File: src/rtl/bit_serializer_if.sv
// Handshake and serial-output bundle for bit_serializer.
//   in_valid/in_data : producer offers a word; in_ready : serializer can accept it
//   ser_out/ser_valid: serial bit stream; word_done marks a word's last bit
//   busy             : serializer still has work queued or in flight
// master: the word producer / serial consumer side. slave: the serializer.
interface bit_serializer_if #(
  parameter int unsigned W = 8
);
  logic         in_valid;
  logic         in_ready;
  logic [W-1:0] in_data;
  logic         ser_out;
  logic         ser_valid;
  logic         word_done;
  logic         busy;

  modport master (
    output in_valid, in_data,
    input  in_ready, ser_out, ser_valid, word_done, busy
  );

  modport slave (
    input  in_valid, in_data,
    output in_ready, ser_out, ser_valid, word_done, busy
  );
endinterface

File: src/rtl/bit_serializer.sv
// Parallel-to-serial stage: words enter a small FIFO over valid/ready and are shifted out one
// bit per clock, optionally separated by GAP idle cycles.
//   clk : single clock, posedge
//   rst : synchronous, active-high reset (drops FIFO contents and any word in flight)
//   bus : bit_serializer_if slave modport (in_valid/in_ready/in_data in,
//         ser_out/ser_valid/word_done/busy out; serial outputs are registered)
module bit_serializer #(
  parameter int unsigned W         = 8,
  parameter int unsigned DEPTH     = 4,
  parameter int unsigned GAP       = 0,
  parameter bit          MSB_FIRST = 1'b1
) (
  input  logic              clk,
  input  logic              rst,
  bit_serializer_if.slave   bus
);

  localparam int unsigned AW  = $clog2(DEPTH);
  localparam int unsigned BCW = $clog2(W);
  // Keep at least one bit so GAP=0 still elaborates a legal vector.
  localparam int unsigned GCW = (GAP > 0) ? $clog2(GAP + 1) : 1;
  localparam logic [BCW-1:0] BitLast = BCW'(W - 1);
  localparam logic [GCW-1:0] GapLast = GCW'((GAP > 0) ? GAP - 1 : 0);

  typedef enum logic [1:0] {StIdle, StShift, StGap} state_e;

  // FIFO: pointers carry an extra wrap bit so full and empty are distinguishable.
  logic [W-1:0] mem_q [DEPTH];
  logic [AW:0]  wr_ptr_q, rd_ptr_q;
  logic         full, empty, push, pop;
  logic [W-1:0] rd_data;

  assign empty   = (wr_ptr_q == rd_ptr_q);
  assign full    = (wr_ptr_q[AW] != rd_ptr_q[AW]) && (wr_ptr_q[AW-1:0] == rd_ptr_q[AW-1:0]);
  assign push    = bus.in_valid && !full;
  assign rd_data = mem_q[rd_ptr_q[AW-1:0]];

  always_ff @(posedge clk) begin
    if (push) mem_q[wr_ptr_q[AW-1:0]] <= bus.in_data;
  end

  always_ff @(posedge clk) begin
    if (rst) begin
      wr_ptr_q <= '0;
      rd_ptr_q <= '0;
    end else begin
      if (push) wr_ptr_q <= wr_ptr_q + 1'b1;
      if (pop)  rd_ptr_q <= rd_ptr_q + 1'b1;
    end
  end

  // Shifter FSM
  state_e         state_q, state_d;
  logic [W-1:0]   shift_q, shift_d;
  logic [BCW-1:0] bit_cnt_q, bit_cnt_d;
  logic [GCW-1:0] gap_cnt_q, gap_cnt_d;
  logic           last_bit, cur_bit;

  assign cur_bit = MSB_FIRST ? shift_q[W-1] : shift_q[0];

  always_comb begin
    state_d   = state_q;
    shift_d   = shift_q;
    bit_cnt_d = bit_cnt_q;
    gap_cnt_d = gap_cnt_q;
    pop       = 1'b0;
    last_bit  = 1'b0;
    unique case (state_q)
      StIdle: begin
        if (!empty) begin
          pop     = 1'b1;
          state_d = StShift;
        end
      end
      StShift: begin
        bit_cnt_d = bit_cnt_q + 1'b1;
        shift_d   = MSB_FIRST ? (shift_q << 1) : (shift_q >> 1);
        if (bit_cnt_q == BitLast) begin
          last_bit = 1'b1;
          if (GAP > 0) begin
            state_d   = StGap;
            gap_cnt_d = '0;
          end else if (!empty) begin
            pop = 1'b1;  // next word follows with no bubble
          end else begin
            state_d = StIdle;
          end
        end
      end
      StGap: begin
        gap_cnt_d = gap_cnt_q + 1'b1;
        if (gap_cnt_q == GapLast) begin
          if (!empty) begin
            pop     = 1'b1;
            state_d = StShift;
          end else begin
            state_d = StIdle;
          end
        end
      end
      default: state_d = StIdle;
    endcase
    if (pop) begin
      shift_d   = rd_data;
      bit_cnt_d = '0;
    end
  end

  // Serial outputs are registered, so the bit the FSM holds now appears one cycle later.
  logic ser_out_q, ser_valid_q, word_done_q;

  always_ff @(posedge clk) begin
    if (rst) begin
      state_q     <= StIdle;
      shift_q     <= '0;
      bit_cnt_q   <= '0;
      gap_cnt_q   <= '0;
      ser_out_q   <= 1'b0;
      ser_valid_q <= 1'b0;
      word_done_q <= 1'b0;
    end else begin
      state_q     <= state_d;
      shift_q     <= shift_d;
      bit_cnt_q   <= bit_cnt_d;
      gap_cnt_q   <= gap_cnt_d;
      ser_out_q   <= (state_q == StShift) && cur_bit;
      ser_valid_q <= (state_q == StShift);
      word_done_q <= last_bit;
    end
  end

  assign bus.in_ready  = !full;
  assign bus.ser_out   = ser_out_q;
  assign bus.ser_valid = ser_valid_q;
  assign bus.word_done = word_done_q;
  assign bus.busy      = (state_q != StIdle) || !empty;

endmodule

File: src/flat_wrapper.sv
// flat-port wrapper written by rule: the top's interface ports become plain ports
module bit_serializer_flat 
#(
  parameter int unsigned W         = 8,
  parameter int unsigned DEPTH     = 4,
  parameter int unsigned GAP       = 0,
  parameter bit          MSB_FIRST = 1'b1
)
  (clk, rst, bus_in_valid, bus_in_data, bus_in_ready, bus_ser_out, bus_ser_valid, bus_word_done, bus_busy);
  bit_serializer_if #(.W(W)) bus_i ();
  input  logic clk;
  input  logic rst;
  input wire logic [$bits(bus_i.in_valid)-1:0] bus_in_valid;
  input wire logic [$bits(bus_i.in_data)-1:0] bus_in_data;
  output wire logic [$bits(bus_i.in_ready)-1:0] bus_in_ready;
  output wire logic [$bits(bus_i.ser_out)-1:0] bus_ser_out;
  output wire logic [$bits(bus_i.ser_valid)-1:0] bus_ser_valid;
  output wire logic [$bits(bus_i.word_done)-1:0] bus_word_done;
  output wire logic [$bits(bus_i.busy)-1:0] bus_busy;
  assign bus_i.in_valid = bus_in_valid;
  assign bus_i.in_data = bus_in_data;
  assign bus_in_ready = bus_i.in_ready;
  assign bus_ser_out = bus_i.ser_out;
  assign bus_ser_valid = bus_i.ser_valid;
  assign bus_word_done = bus_i.word_done;
  assign bus_busy = bus_i.busy;
  bit_serializer #(.W(W), .DEPTH(DEPTH), .GAP(GAP), .MSB_FIRST(MSB_FIRST)) u_core (.clk(clk), .rst(rst), .bus(bus_i));
endmodule
File: config.mk
export PLATFORM = ihp-sg13g2
export DESIGN_NAME = bit_serializer_flat
export DESIGN_NICKNAME = d
export VERILOG_FILES = /design/src/rtl/bit_serializer_if.sv /design/src/rtl/bit_serializer.sv /design/src/flat_wrapper.sv
export SDC_FILE = /design/constraint.sdc
export NUM_CORES = 1
export LEC_CHECK = 0
export BUFFER_PORTS_ARGS = -buffer_cell sg13g2_buf_2
export CORE_UTILIZATION = 45
export CTS_CLUSTER_SIZE = 6
export DETAILED_ROUTE_END_ITERATION = 8
export PLACE_DENSITY = 0.7
export SETUP_SLACK_MARGIN = 0.1
export SLEW_MARGIN = 20
export SYNTH_ARGS = -nofsm -noshare
export SYNTH_HDL_FRONTEND = slang
export SYNTH_SLANG_ARGS = --single-unit
File: constraint.sdc
create_clock -name clk -period 1.5 [get_ports clk]
set_input_delay 0.15 -clock clk [delete_from_list [all_inputs] [get_ports clk]]
set_output_delay 0.15 -clock clk [all_outputs]
set_load 0.01 [all_outputs]
File: ihp-sg13g2_excerpts/config.mk
# Excerpt of ihp-sg13g2/config.mk
# The design's config.mk overrides what is set with ?=.
export DONT_USE_CELLS += \
sg13g2_lgcp_1 \
sg13g2_sighold \
sg13g2_slgcp_1 \
sg13g2_dfrbp_2
export IO_PLACER_V ?= Metal2
export IO_PLACER_H ?= Metal3
export MIN_ROUTING_LAYER    ?= Metal2
export MAX_ROUTING_LAYER    ?= Metal5
File: ihp-sg13g2_excerpts/tech.lef
# Excerpt of ihp-sg13g2/lef/sg13g2_tech.lef
LAYER Metal1
  TYPE ROUTING ;
  DIRECTION HORIZONTAL ;
  PITCH 0.42 ;
  WIDTH 0.16 ;
END Metal1
LAYER Metal2
  TYPE ROUTING ;
  DIRECTION VERTICAL ;
  PITCH 0.48 ;
  WIDTH 0.20 ;
END Metal2
LAYER Metal3
  TYPE ROUTING ;
  DIRECTION HORIZONTAL ;
  PITCH 0.42 ;
  WIDTH 0.20 ;
END Metal3
LAYER Metal4
  TYPE ROUTING ;
  DIRECTION VERTICAL ;
  PITCH 0.48 ;
  WIDTH 0.20 ;
END Metal4
LAYER Metal5
  TYPE ROUTING ;
  DIRECTION HORIZONTAL ;
  PITCH 0.42 ;
  WIDTH 0.20 ;
END Metal5
# Excerpt of ihp-sg13g2/lef/sg13g2_stdcell.lef
SITE CoreSite
  CLASS CORE ;
  SIZE 0.48 BY 3.78 ;
END CoreSite
File: ihp-sg13g2_excerpts/setRC.tcl
# Excerpt of ihp-sg13g2/setRC.tcl
# Resistance in kohm and capacitance in pF, per um of wire. Final timing uses extracted values instead.
set_layer_rc -layer Metal2 -resistance 2.53519E-03 -capacitance 1.69121E-04
set_layer_rc -layer Metal3 -resistance 1.54329E-03 -capacitance 1.82832E-04
set_layer_rc -layer Metal4 -resistance 6.31424E-04 -capacitance 1.66454E-04
set_layer_rc -layer Metal5 -resistance 6.84051E-04 -capacitance 8.57431E-05
set_wire_rc -signal -resistance 2.07259E-03 -capacitance 1.73072E-04
set_wire_rc -clock -resistance 2.48603E-03 -capacitance 1.44812E-04
File: ihp-sg13g2_excerpts/cells.lib
/* An excerpt, not the whole library; the values are those that the flow read. It holds, for a
   selection of cell families, the type with the most total area after synthesis of the first run.
   Some cells of the worst setup path after synthesis of the first run are included. Delay tables
   are given for some arcs of that path, cut to the rows and columns near its slews and loads. Of an
   arc's conditions, only those that set its delay on the path are kept. The other tables are
   samples, cut to their first index points. Everything else is left out. */
/* ihp-sg13g2/lib/sg13g2_stdcell_typ_1p20V_25C.lib */
library (sg13g2_stdcell_typ_1p20V_25C) {
  delay_model : table_lookup;
  capacitive_load_unit (1,pf);
  leakage_power_unit : "1pW";
  time_unit : "1ns";
  voltage_unit : "1V";
  nom_temperature : 25;
  nom_voltage : 1.2;
  operating_conditions (sg13g2_stdcell_typ_1p20V_25C) {
    process : 1;
    temperature : 25;
    voltage : 1.2;
  }
  power_lut_template (POWER_7x7ds1) {
    variable_1 : input_transition_time;
    variable_2 : total_output_net_capacitance;
  }
  lu_table_template (TIMING_DELAY_7x7ds1) {
    variable_1 : input_net_transition;
    variable_2 : total_output_net_capacitance;
  }
  power_lut_template (passive_POWER_7x1ds1) {
    variable_1 : input_transition_time;
  }
  cell (sg13g2_buf_4) {
    area : 14.5152;
    pin (X) {
      direction : "output";
      function : "A";
      max_capacitance : 1.2;
      timing () {
        related_pin : "A";
        timing_sense : positive_unate;
        timing_type : combinational;
        cell_rise (TIMING_DELAY_7x7ds1) {
          index_1 ("0.0186, 0.0966");
          index_2 ("0.001, 0.0936, 0.156");
          values ( \
            "0.0708627, 0.146472, 0.190494", \
            "0.112562, 0.189354, 0.233147" \
          );
        }
      }
    }
    pin (A) {
      direction : "input";
      capacitance : 0.00370215;
    }
  }
  cell (sg13g2_dfrbpq_1) {
    area : 48.9888;
    cell_leakage_power : 510.516;
    pin (Q) {
      direction : "output";
      function : "IQ";
      max_capacitance : 0.3;
      timing () {
        related_pin : "CLK";
        timing_sense : non_unate;
        timing_type : rising_edge;
        cell_rise (TIMING_DELAY_7x7ds1) {
          index_1 ("0.0186, 0.0966");
          index_2 ("0.0234, 0.039");
          values ( \
            "0.221556, 0.264872", \
            "0.259702, 0.303134" \
          );
        }
      }
    }
    pin (CLK) {
      direction : "input";
      capacitance : 0.00276968;
      internal_power () {
        rise_power (passive_POWER_7x1ds1) {
          index_1 ("0.0186, 0.0966");
          values ( \
            "0.0110468, 0.0106605" \
          );
        }
      }
    }
    pin (D) {
      direction : "input";
      capacitance : 0.00141962;
    }
    pin (RESET_B) {
      direction : "input";
      capacitance : 0.00508666;
    }
    ff (IQ,IQN) {
      clear : "RESET_B'";
      clocked_on : "CLK";
      next_state : "D";
    }
  }
  cell (sg13g2_mux2_1) {
    area : 18.144;
    cell_leakage_power : 246.339;
    pin (X) {
      direction : "output";
      function : "(!S*A0)+(S*A1)";
      max_capacitance : 0.3;
      timing () {
        related_pin : "S";
        timing_sense : negative_unate;
        timing_type : combinational;
        when : "(A0 * !A1)";
        cell_fall (TIMING_DELAY_7x7ds1) {
          index_1 ("0.0186, 0.0966");
          index_2 ("0.001, 0.0234");
          values ( \
            "0.138607, 0.204684", \
            "0.171992, 0.237997" \
          );
        }
      }
      internal_power () {
        related_pin : "S";
        rise_power (POWER_7x7ds1) {
          index_1 ("0.0186, 0.0966");
          index_2 ("0.001, 0.0234");
          values ( \
            "0.00907677, 0.00945737", \
            "0.00898543, 0.00934673" \
          );
        }
      }
    }
    pin (A0) {
      direction : "input";
      capacitance : 0.00278055;
    }
    pin (A1) {
      direction : "input";
      capacitance : 0.00288461;
    }
    pin (S) {
      direction : "input";
      capacitance : 0.00505031;
    }
  }
  cell (sg13g2_nand4_1) {
    area : 10.8864;
    pin (Y) {
      direction : "output";
      function : "!(A*B*C*D)";
      max_capacitance : 0.3;
      timing () {
        related_pin : "D";
        timing_sense : negative_unate;
        timing_type : combinational;
        cell_rise (TIMING_DELAY_7x7ds1) {
          index_1 ("0.0186, 0.0966");
          index_2 ("0.001, 0.0234");
          values ( \
            "0.0341768, 0.100116", \
            "0.0675785, 0.143957" \
          );
        }
      }
    }
    pin (A) {
      direction : "input";
      capacitance : 0.00287103;
    }
    pin (B) {
      direction : "input";
      capacitance : 0.00301034;
    }
    pin (C) {
      direction : "input";
      capacitance : 0.00302907;
    }
    pin (D) {
      direction : "input";
      capacitance : 0.00299934;
    }
  }
  cell (sg13g2_nor3_2) {
    area : 16.3296;
    pin (Y) {
      direction : "output";
      function : "!(A+B+C)";
      max_capacitance : 0.6;
      timing () {
        related_pin : "A";
        timing_sense : negative_unate;
        timing_type : combinational;
        cell_rise (TIMING_DELAY_7x7ds1) {
          index_1 ("0.0966, 0.174");
          index_2 ("0.001, 0.0468");
          values ( \
            "0.0948904, 0.301871", \
            "0.109775, 0.323608" \
          );
        }
      }
    }
    pin (A) {
      direction : "input";
      capacitance : 0.00575969;
    }
    pin (B) {
      direction : "input";
      capacitance : 0.0057518;
    }
    pin (C) {
      direction : "input";
      capacitance : 0.00557185;
    }
  }
  cell (sg13g2_or3_1) {
    area : 12.7008;
    cell_leakage_power : 121.923;
    pin (X) {
      direction : "output";
      function : "(A+B+C)";
      max_capacitance : 0.3;
    }
    pin (A) {
      direction : "input";
      capacitance : 0.00259423;
    }
    pin (B) {
      direction : "input";
      capacitance : 0.00252763;
    }
    pin (C) {
      direction : "input";
      capacitance : 0.00240308;
    }
  }
}
# Cells and area after synthesis of the first run, for the excerpt's cell types
# synth_cells_by_type
cell	n	area_um2
dfrbpq_1	55	2694.4
mux2_1	35	635.0
or3_1	9	114.3
buf_4	3	43.5
nand4_1	4	43.5
nor3_2	2	32.7
other types (23)	110	1251.9
total	218	4815.3

# Worst setup path after synthesis of the first run, arc by arc
# Ideal clock, no wire load.
# synth_path_start
path_type	register to register
launch_clock_arrival_ns	0.0000
# synth_arcs
cell	arc	edge_in_out	in_slew_ns	load_pF	cell_delay_ns
dfrbpq_1	CLK->Q	rise->rise	0.0000	0.0236	0.2131
xor2_1	A->X	rise->fall	0.1040	0.0147	0.1390
nor3_2	A->Y	fall->rise	0.1104	0.0232	0.1985
inv_4	A->Y	rise->fall	0.1845	0.0271	0.0729
nand4_1	D->Y	fall->rise	0.0533	0.0039	0.0580
buf_4	A->X	rise->rise	0.0465	0.0408	0.1184
mux2_1	S->X	rise->fall	0.0577	0.0014	0.1566
# synth_path_end
t_arrival_ns	0.9566
t_required_ns	1.3783
slack_ns	0.4218

==> results of run 1 <==
logic make-up (layout without fill, tap and decap cells):
| group | count (synthesis) | in the layout | share of synthesized area |
|---|---|---|---|
| and+or+nand+nor | 64 | 64 | 0.129 |
| xor gates and xnor gates | 8 | 8 | 0.0241 |
| other | 1 | 55 | 0.00151 |
| DFF | 55 | 55 | 0.560 |
| muxes | 43 | 43 | 0.195 |
| buffers and inverters | 26 | 64 | 0.0411 |
| AOI/OAI and AO/OA | 21 | 21 | 0.0497 |
critical path: stages (launching register included):
cell,delay [ps]
dfrbpq_1,190
xor2_1,120
buf_1,100
nor3_2,220
buf_1,210
nor4_1,90
or3_1,150
sequential cells by signal, indices dropped and copies added (netlist names), named ones only:
signal,flops
u_core.mem_q,32
u_core.shift_q,8
u_core.bit_cnt_q,3
u_core.rd_ptr_q,3
u_core.wr_ptr_q,3
u_core.bus.ser_out,1
u_core.bus.ser_valid,1
u_core.bus.word_done,1
u_core.state_q,1
area by class of cell:
cell class,instances,area [um^2],area share
clock buffer,9,131,0.0234
clock inverter,1,5.44,0.000975
inverter,12,70.8,0.0127
multi-input combinational,136,1920,0.343
sequential,55,2690,0.483
tie,55,399,0.0715
timing repair buffer,42,365,0.0653
per-layer routing:
layer   routed length [um]  part of all wire
Metal2                4030              0.57
Metal3                2900              0.41
Metal4                 116             0.016
Metal5                   0                 0
how the worst max path moves through the flow:
stage	startpoint	endpoint
6_report	u_core.wr_ptr_q[1]	u_core.shift_q[7]
5_1_grt	u_core.wr_ptr_q[1]	u_core.shift_q[2]
2_1_floorplan	u_core.wr_ptr_q[1]	u_core.mem_q[0][0]
4_1_cts	u_core.wr_ptr_q[0]	bus_busy
3_3_place_gp	u_core.rd_ptr_q[2]	u_core.mem_q[2][7]
3_5_place_dp	u_core.wr_ptr_q[2]	u_core.mem_q[2][6]
synth_stat cells (4+ instances only):
| master | n |
|---|---|
| nor2_1 | 15 |
| a21oi_1 | 7 |
| xor2_1 | 4 |
| or3_1 | 9 |
| inv_1 | 11 |
| buf_1 | 9 |
| nand2b_1 | 7 |
| dfrbpq_1 | 55 |
| xnor2_1 | 4 |
| nand4_1 | 4 |
| a221oi_1 | 7 |
| mux2_1 | 35 |
| nand3_1 | 8 |
| nor4_1 | 7 |
| mux4_1 | 8 |
where the power goes:
part	internal (uW)	total, uW	switching (uW)
Clock	223	519	296
Combinational	560	1030	474
Sequential	2550	2690	139
Total	3330	4240	910
through the flow:
step | total power, uW | setup WS, ps
after global routing | 4460 | 195
final | 4240 | 298
after detailed placement | 3700 | 8.01
after CTS | 4210 | 193
after floorplan | 3460 | 422
after global placement | 3670 | 20.1
==> flow_metrics.py, run 1 <==
metrics = {
    "outcome": {
        "outcome": "finished, final reports clean",
    },
    "floorplan": {
        "chipWidth_um": 138,
        "initial_core_util": 0.477,
        "placementRows": 26,
        "die_h_um": 138,
        "nWellTaps": 0,
        "die-area_um2": 19200,
        "ios": 16,
        "core_um2": 10100,
    },
    "routing": {
        "ant_nets": 0,
        "via_per_inst": 5.68,
        "vias": 1762,
        "routed_wl_mm": 7.04,
        "avgRoutedWirePerCell_um": 22.7,
        "route.detailed.drc": 0,
        "first_iter_violations": 107,
        "dr.pass1.iters": 4,
    },
    "place": {
        "detailed_place_hpwl_mm": 5.17,
        "place_area_um2": 5350,
        "gp_congestion": 0.461,
        "port_buffers": 15,
        "dp_cells": 291,
    },
    "worst_hold_path": {
        "min_to": "u_core.mem_q[1][7]",
        "hp-start": "bus_in_data[7]",
        "hold_depth": 2,
        "hold_class": "input pin to flop",
    },
    "setup_path": {
        "r2r-start": "u_core.wr_ptr_q[1]",
        "timing.reg2reg.setup_slack_ps": 300,
        "end_kind": "flop",
        "r2r_cells": 6,
        "crit_type": "flop to flop",
        "critPathLaunchType": "flop",
        "required_ps": 1620,
        "crit_fanout": 8,
        "worstReg2RegEnd": "u_core.shift_q[7]",
        "worst_ep_arrival_time_ps": 1320,
    },
    "cells_and_area": {
        "final_cell_mix": "dfrbpq_1 (55), tiehi (55), mux2_1 (35)",
        "final.fill_count": 552,
        "finalNonFillerCells": 310,
        "area_delta_synth_final_pct": 15.9,
        "nets": 322,
        "drive_gt1_frac": 0.110,
        "final_cell_area_um2": 5580,
        "utilization": 0.553,
        "diodes": 0,
    },
    "global_routing": {
        "grt_pass1_wl_mm": 11.5,
        "grt.overflow.total": 0,
        "grt_pass1_vias": 1842,
        "metal3_usage": 0.0777,
        "grt_max_degree": 9,
        "grt_busiest_layer": "Metal2",
        "grtUsagemetal4": 0,
        "track_usage": 0.0539,
        "antenna_found_initial": 0,
        "grtUsagemetal2": 0.147,
    },
    "cts": {
        "cts_tree": "built",
        "clock_sinks": 55,
        "clock_latency_ps": 230,
        "cts_buffer_depth": 2,
        "postCtsSetupBuffers": 3,
        "post_cts_resized": 0,
        "cts_hold_buf": 0,
        "clk_pin_slew_ps": 50,
        "h-tree-depth": 3,
        "cts_root_buf": "buf_4",
        "cts_buffers": 9,
    },
    "sta": {
        "min_period_ps": 1200,
        "drv_fanout": 0,
        "worstMarginPinSlew_ps": 316,
        "relSlewSlack": 0.874,
        "hold_violations": 0,
        "setup_violations": 0,
        "rsz0062_at_grt": "no",
        "period_share": 0.801,
        "tns_ps": 0,
        "drv_slew": 0,
        "hold_slack_ps": 122,
        "skew_ps": 4.38,
        "fmax_mhz": 832,
    },
    "synthesis": {
        "ys.flop_type": "dfrbpq_1",
        "synth.largest_area_cell": "dfrbpq_1",
        "synthCells": 218,
        "synthTopCellsByArea": "dfrbpq_1 (56%), mux2_1 (13%), mux4_1 (6.3%)",
        "synth.yosys.seq_area_share": 0.560,
        "synth_top_area_frac": 0.560,
        "yosysWarnings": 1,
        "synthesis.area_um2": 4820,
        "syn_area_per_cell_um2": 22.1,
        "synthDistinctLibCells": 29,
        "ys_ff_latch": 55,
    },
    "power": {
        "power_density_nw_per_um2": 760,
        "ir_worst_vdd_mv": 9.13,
        "p_leak_uw": 0.307,
    },
    "job": {
        "maxCapViolations": 0,
    },
}
Power figures use the tool's default switching activity.
==> run 2: changes to the inputs <==
--- a/config.mk
+++ b/config.mk
@@ -9,7 +9,7 @@
 export CORE_UTILIZATION = 45
 export CTS_CLUSTER_SIZE = 6
 export DETAILED_ROUTE_END_ITERATION = 8
-export PLACE_DENSITY = 0.7
+export PLACE_DENSITY = 0.72
 export SETUP_SLACK_MARGIN = 0.1
 export SLEW_MARGIN = 20
 export SYNTH_ARGS = -nofsm -noshare
==> constraint.sdc (replaced) <==
create_clock -name clk -period 1.1 [get_ports clk]
set_input_delay 0.11 -clock clk [delete_from_list [all_inputs] [get_ports clk]]
set_output_delay 0.11 -clock clk [all_outputs]
set_load 0.01 [all_outputs]
==> run 2 against run 1 <==
Against the previous run: power grew 44%; clock-buffer cell count grew 6; die area is the same; via count is essentially flat; combinational power grew 60%; non-clock buffer count grew 14; clock skew grew 1.1 ps; flip-flop and latch count is the same; utilization grew 3.7 points; first-iteration DRC count shrank 9.3%.
==> flow_metrics.py, run 2 (synthesized netlist as in run 1, its figures left out) <==
metrics = {
    "global_routing": {
        "track_usage": 0.0535,
        "grt_max_degree": 9,
        "grt_pass1_vias": 1926,
        "antenna_found_initial": 0,
        "grt.overflow.total": 0,
        "grt_pass1_wl_mm": 11.7,
    },
    "cells_and_area": {
        "drive_gt1_frac": 0.191,
        "mostFrequentLayoutCell": "tiehi",
        "diodes": 0,
        "area_delta_synth_final_pct": 23.6,
        "utilization": 0.590,
        "nets": 336,
        "final.fill_count": 514,
        "final_cell_mix": "tiehi (55), dfrbpq_1 (51), mux2_1 (35)",
        "largest_reg_flops": 32,
    },
    "sta": {
        "drv_slew": 0,
        "drv_fanout": 0,
        "fmax_mhz": 919,
        "hold_violations": 0,
        "rsz0062_at_grt": "yes",
        "worstMarginPinSlew_ps": 250,
        "relSlewSlack": 0.900,
        "layout_setup_ws_ps": 11.8,
        "period_share": 0.989,
        "min_period_ps": 1090,
        "skew_ps": 5.47,
        "setup_violations": 0,
        "tns_ps": 0,
    },
    "place": {
        "detailed_place_hpwl_mm": 5.00,
        "port_buffers": 15,
        "gp_congestion": 0.456,
        "pre_cts_ws_ps": 50.3,
    },
    "routing": {
        "dr.pass1.iters": 4,
        "avgRoutedWirePerCell_um": 21.2,
        "routed_wl_mm": 6.99,
        "vias": 1763,
        "ant_nets": 0,
        "first_iter_violations": 97,
        "metal3WireLength_mm": 2.87,
        "metal4WireLength_um": 92,
        "route.detailed.drc": 0,
        "via_per_inst": 5.34,
        "metal2_length_mm": 4.02,
        "routed.top_layer": "Metal4",
    },
    "cts": {
        "clk_pin_slew_ps": 50,
        "cts_root_buf": "buf_4",
        "h-tree-depth": 3,
        "cts_buffers": 9,
        "cts_buffer_depth": 2,
        "cts_hold_buf": 0,
        "clock_sinks": 55,
        "clock_latency_ps": 230,
        "cts_tree": "built",
    },
    "worst_hold_path": {
        "hold_class": "input pin to flop",
    },
    "floorplan": {
        "die-area_um2": 19200,
        "initial_core_util": 0.477,
        "ios": 16,
        "nWellTaps": 0,
        "placementRows": 26,
        "chipWidth_um": 138,
        "core_um2": 10100,
        "die_h_um": 138,
    },
    "power": {
        "ir_worst_vdd_mv": 8.10,
        "p_leak_uw": 0.293,
        "power_density_nw_per_um2": 1030,
    },
    "job": {
        "maxCapViolations": 0,
    },
    "setup_path": {
        "worst_ep_arrival_time_ps": 1190,
        "cpPeakStageDelay_ps": 190,
        "cp_cell_sequence": "buf_2, xor2_1, buf_2, nor3_2, buf_8, o21ai_1, a21oi_1",
        "timing.critical_path.buf_inv": 3,
        "required_ps": 1200,
        "critPathLaunchType": "flop",
        "crit_fanout": 8,
        "slowest_stage": "dfrbpq_1",
        "crit_top_cell": "buf_2",
        "cp_top_family": "buffers and inverters",
        "crit_type": "flop to flop",
        "end_kind": "flop",
    },
    "outcome": {
        "outcome": "finished, final reports clean",
    },
}
[run 2: metal layers]
layer,vias to the layer above,track usage
Metal2,735,0.142
Metal1,1003,-
Metal4,0,0
Metal3,25,0.0797
Metal5,-,0
[run 2: final cells by class]
| cell class | instances | area, um^2 | share of cell area |
|---|---|---|---|
| clock inverter | 1 | 5.44 | 0.000915 |
| multi-input combinational | 136 | 2020 | 0.339 |
| sequential | 55 | 2700 | 0.454 |
| clock buffer | 15 | 174 | 0.0293 |
| timing repair buffer | 56 | 584 | 0.0982 |
| inverter | 12 | 70.8 | 0.0119 |
| tie | 55 | 399 | 0.0671 |
[run 2: timing repair]
item,CTS,global route
resized for setup,18,7
endpoints found under the setup margin,47,54
setup buffers,11,1
pin swaps,23,4
[run 2: path summary, 6_finish.rpt]
path	slack, ps	startpoint	end	depth (start not counted)
max	10	u_core.rd_ptr_q[1]	flop	7
min	90	bus_in_data[1]	u_core.mem_q[1][1]	2
max reg2reg	10	u_core.rd_ptr_q[1]	flop	7
min reg2reg	310	u_core.shift_q[7]	u_core.bus.ser_out	2
[run 2: through the flow]
| stage | hold slack, ps | instance area, um^2 | power (uW) | cells |
|---|---|---|---|---|
| detailed placement | 271 | 5510 | 5150 | 302 |
| finish | 88.6 | 5950 | 6120 | 330 |
| CTS | 80.4 | 5930 | 6120 | 329 |
| global route | 67.4 | 5950 | 6440 | 330 |
| global placement | 267 | 5510 | 5120 | 302 |
| floorplan | 224 | 5210 | 4720 | 272 |
[run 2: power breakdown]
group	total (uW)	internal [uW]	switching [uW]
clock network	791	366	425
registers	3680	3480	200
logic	1650	926	726
total	6120	4770	1350
==> run 3: changes to the inputs <==
--- a/config.mk
+++ b/config.mk
@@ -9,6 +9,7 @@
 export CORE_UTILIZATION = 45
 export CTS_CLUSTER_SIZE = 6
 export DETAILED_ROUTE_END_ITERATION = 8
+export MAX_ROUTING_LAYER = Metal4
 export PLACE_DENSITY = 0.72
 export SETUP_SLACK_MARGIN = 0.1
 export SLEW_MARGIN = 20
==> run 3 against run 2 <==
Against the previous run: sequential power barely moved; first-iteration DRC count rose by 6.2%; via count rose by 1.2%; critical path depth did not move; final cell count did not move; register-to-register slack barely moved; utilization did not move; largest power group unchanged.
==> flow_metrics.py, run 3 (synthesized netlist as in run 1, its figures left out) <==
metrics = {
    "job": {
        "maxCapViolations": 0,
    },
    "routing": {
        "avgRoutedWirePerCell_um": 21.1,
        "routed_wl_mm": 6.97,
        "vias": 1784,
        "via_per_inst": 5.41,
        "ant_nets": 0,
        "first_iter_violations": 103,
        "route.detailed.drc": 0,
        "dr.pass1.iters": 4,
    },
    "setup_path": {
        "end_kind": "flop",
        "critPathLaunchType": "flop",
        "crit_fanout": 8,
        "required_ps": 1200,
        "worst_ep_arrival_time_ps": 1190,
        "crit_type": "flop to flop",
    },
    "cts": {
        "cts_buffers": 9,
        "clock_latency_ps": 230,
        "clock_sinks": 55,
        "cts_buffer_depth": 2,
        "cts_hold_buf": 0,
        "clk_pin_slew_ps": 50,
        "cts_tree": "built",
        "cts_root_buf": "buf_4",
        "h-tree-depth": 3,
    },
    "sta": {
        "drv_fanout": 0,
        "relSlewSlack": 0.897,
        "skew_ps": 6.27,
        "period_share": 0.989,
        "hold_slack_ps": 91.1,
        "setup_violations": 0,
        "hold_violations": 0,
        "drv_slew": 0,
        "worstMarginPinSlew_ps": 257,
        "rsz0062_at_grt": "yes",
        "fmax_mhz": 919,
        "min_period_ps": 1090,
    },
    "global_routing": {
        "track_usage": 0.0744,
        "grt_max_degree": 9,
        "grt_pass1_vias": 1939,
        "grt_pass1_wl_mm": 11.7,
        "antenna_found_initial": 0,
        "grt.overflow.total": 0,
    },
    "floorplan": {
        "nWellTaps": 0,
        "die-area_um2": 19200,
        "initial_core_util": 0.477,
        "chipWidth_um": 138,
        "placementRows": 26,
        "die_h_um": 138,
        "core_um2": 10100,
        "ios": 16,
    },
    "place": {
        "detailed_place_hpwl_mm": 5.00,
        "gp_congestion": 0.564,
        "port_buffers": 15,
    },
    "power": {
        "p_leak_uw": 0.293,
        "ir_worst_vdd_mv": 8.05,
        "p_total_uw": 6130,
        "power_density_nw_per_um2": 1030,
    },
    "cells_and_area": {
        "largest_reg_flops": 32,
        "nets": 336,
        "final_cell_mix": "tiehi (55), dfrbpq_1 (51), mux2_1 (35)",
        "diodes": 0,
        "drive_gt1_frac": 0.191,
        "final.fill_count": 514,
        "area_delta_synth_final_pct": 23.6,
        "mostFrequentLayoutCell": "tiehi",
    },
    "outcome": {
        "outcome": "finished, final reports clean",
    },
    "worst_hold_path": {
        "hold_class": "input pin to flop",
    },
}
## run 3: timing repair
item | 4_1_cts | 5_1_grt
setup endpoints to repair | 47 | 54
pin swaps | 23 | 4
resized for setup | 18 | 7
setup buffers | 11 | 1
cloned | 0 | 0
## run 3: through the flow
stage / area [um^2] / setup slack, ps / setup TNS [ps] / util / std cells
3_3_place_gp: 5510 / 37.7 / 0 / 0.546 / 302
4_1_cts: 5930 / 2.50 / 0 / 0.587 / 329
3_5_place_dp: 5510 / 50.3 / 0 / 0.546 / 302
2_1_floorplan: 5210 / 69.1 / 0 / - / 272
6_report: 5950 / 11.8 / 0 / 0.590 / 330
5_1_grt: 5950 / -89.1 / -1780 / 0.590 / 330
## run 3: worst paths after layout
kind,depth (start not counted),to,slack (ps),from
setup / recovery,7,flop,10,u_core.rd_ptr_q[1]
hold / removal,2,u_core.mem_q[2][2],90,bus_in_data[2]
setup reg to reg,7,flop,10,u_core.rd_ptr_q[1]
hold reg to reg,2,u_core.bus.ser_out,310,u_core.shift_q[7]
## run 3: final cells by class
class                           instances  area, um^2  area share
Clock inverter                          1        5.44    0.000915
Clock buffer                           15         174      0.0293
Sequential cell                        55        2700       0.454
Multi-Input combinational cell        136        2020       0.339
Timing Repair Buffer                   56         584      0.0982
Inverter                               12        70.8      0.0119
Tie cell                               55         399      0.0671
## run 3: where the power goes
part | internal, uW | switching [uW]
logic | 926 | 725
registers | 3480 | 202
clock network | 366 | 426
## run 3: critical path, cell delays in order (launching register included)
cell and delay, ps:
dfrbpq_1 190, buf_2 80, xor2_1 120, buf_2 110, nor3_2 150, buf_8 130, o21ai_1 90, a21oi_1 90
## run 3: metal layers
metal   wire (um)  track usage  vias to the layer above
Metal1          -            -                     1003
Metal4        166            0                        0
Metal2       3930        0.142                      746
Metal3       2870       0.0796                       35
Metal5          0            -                        -
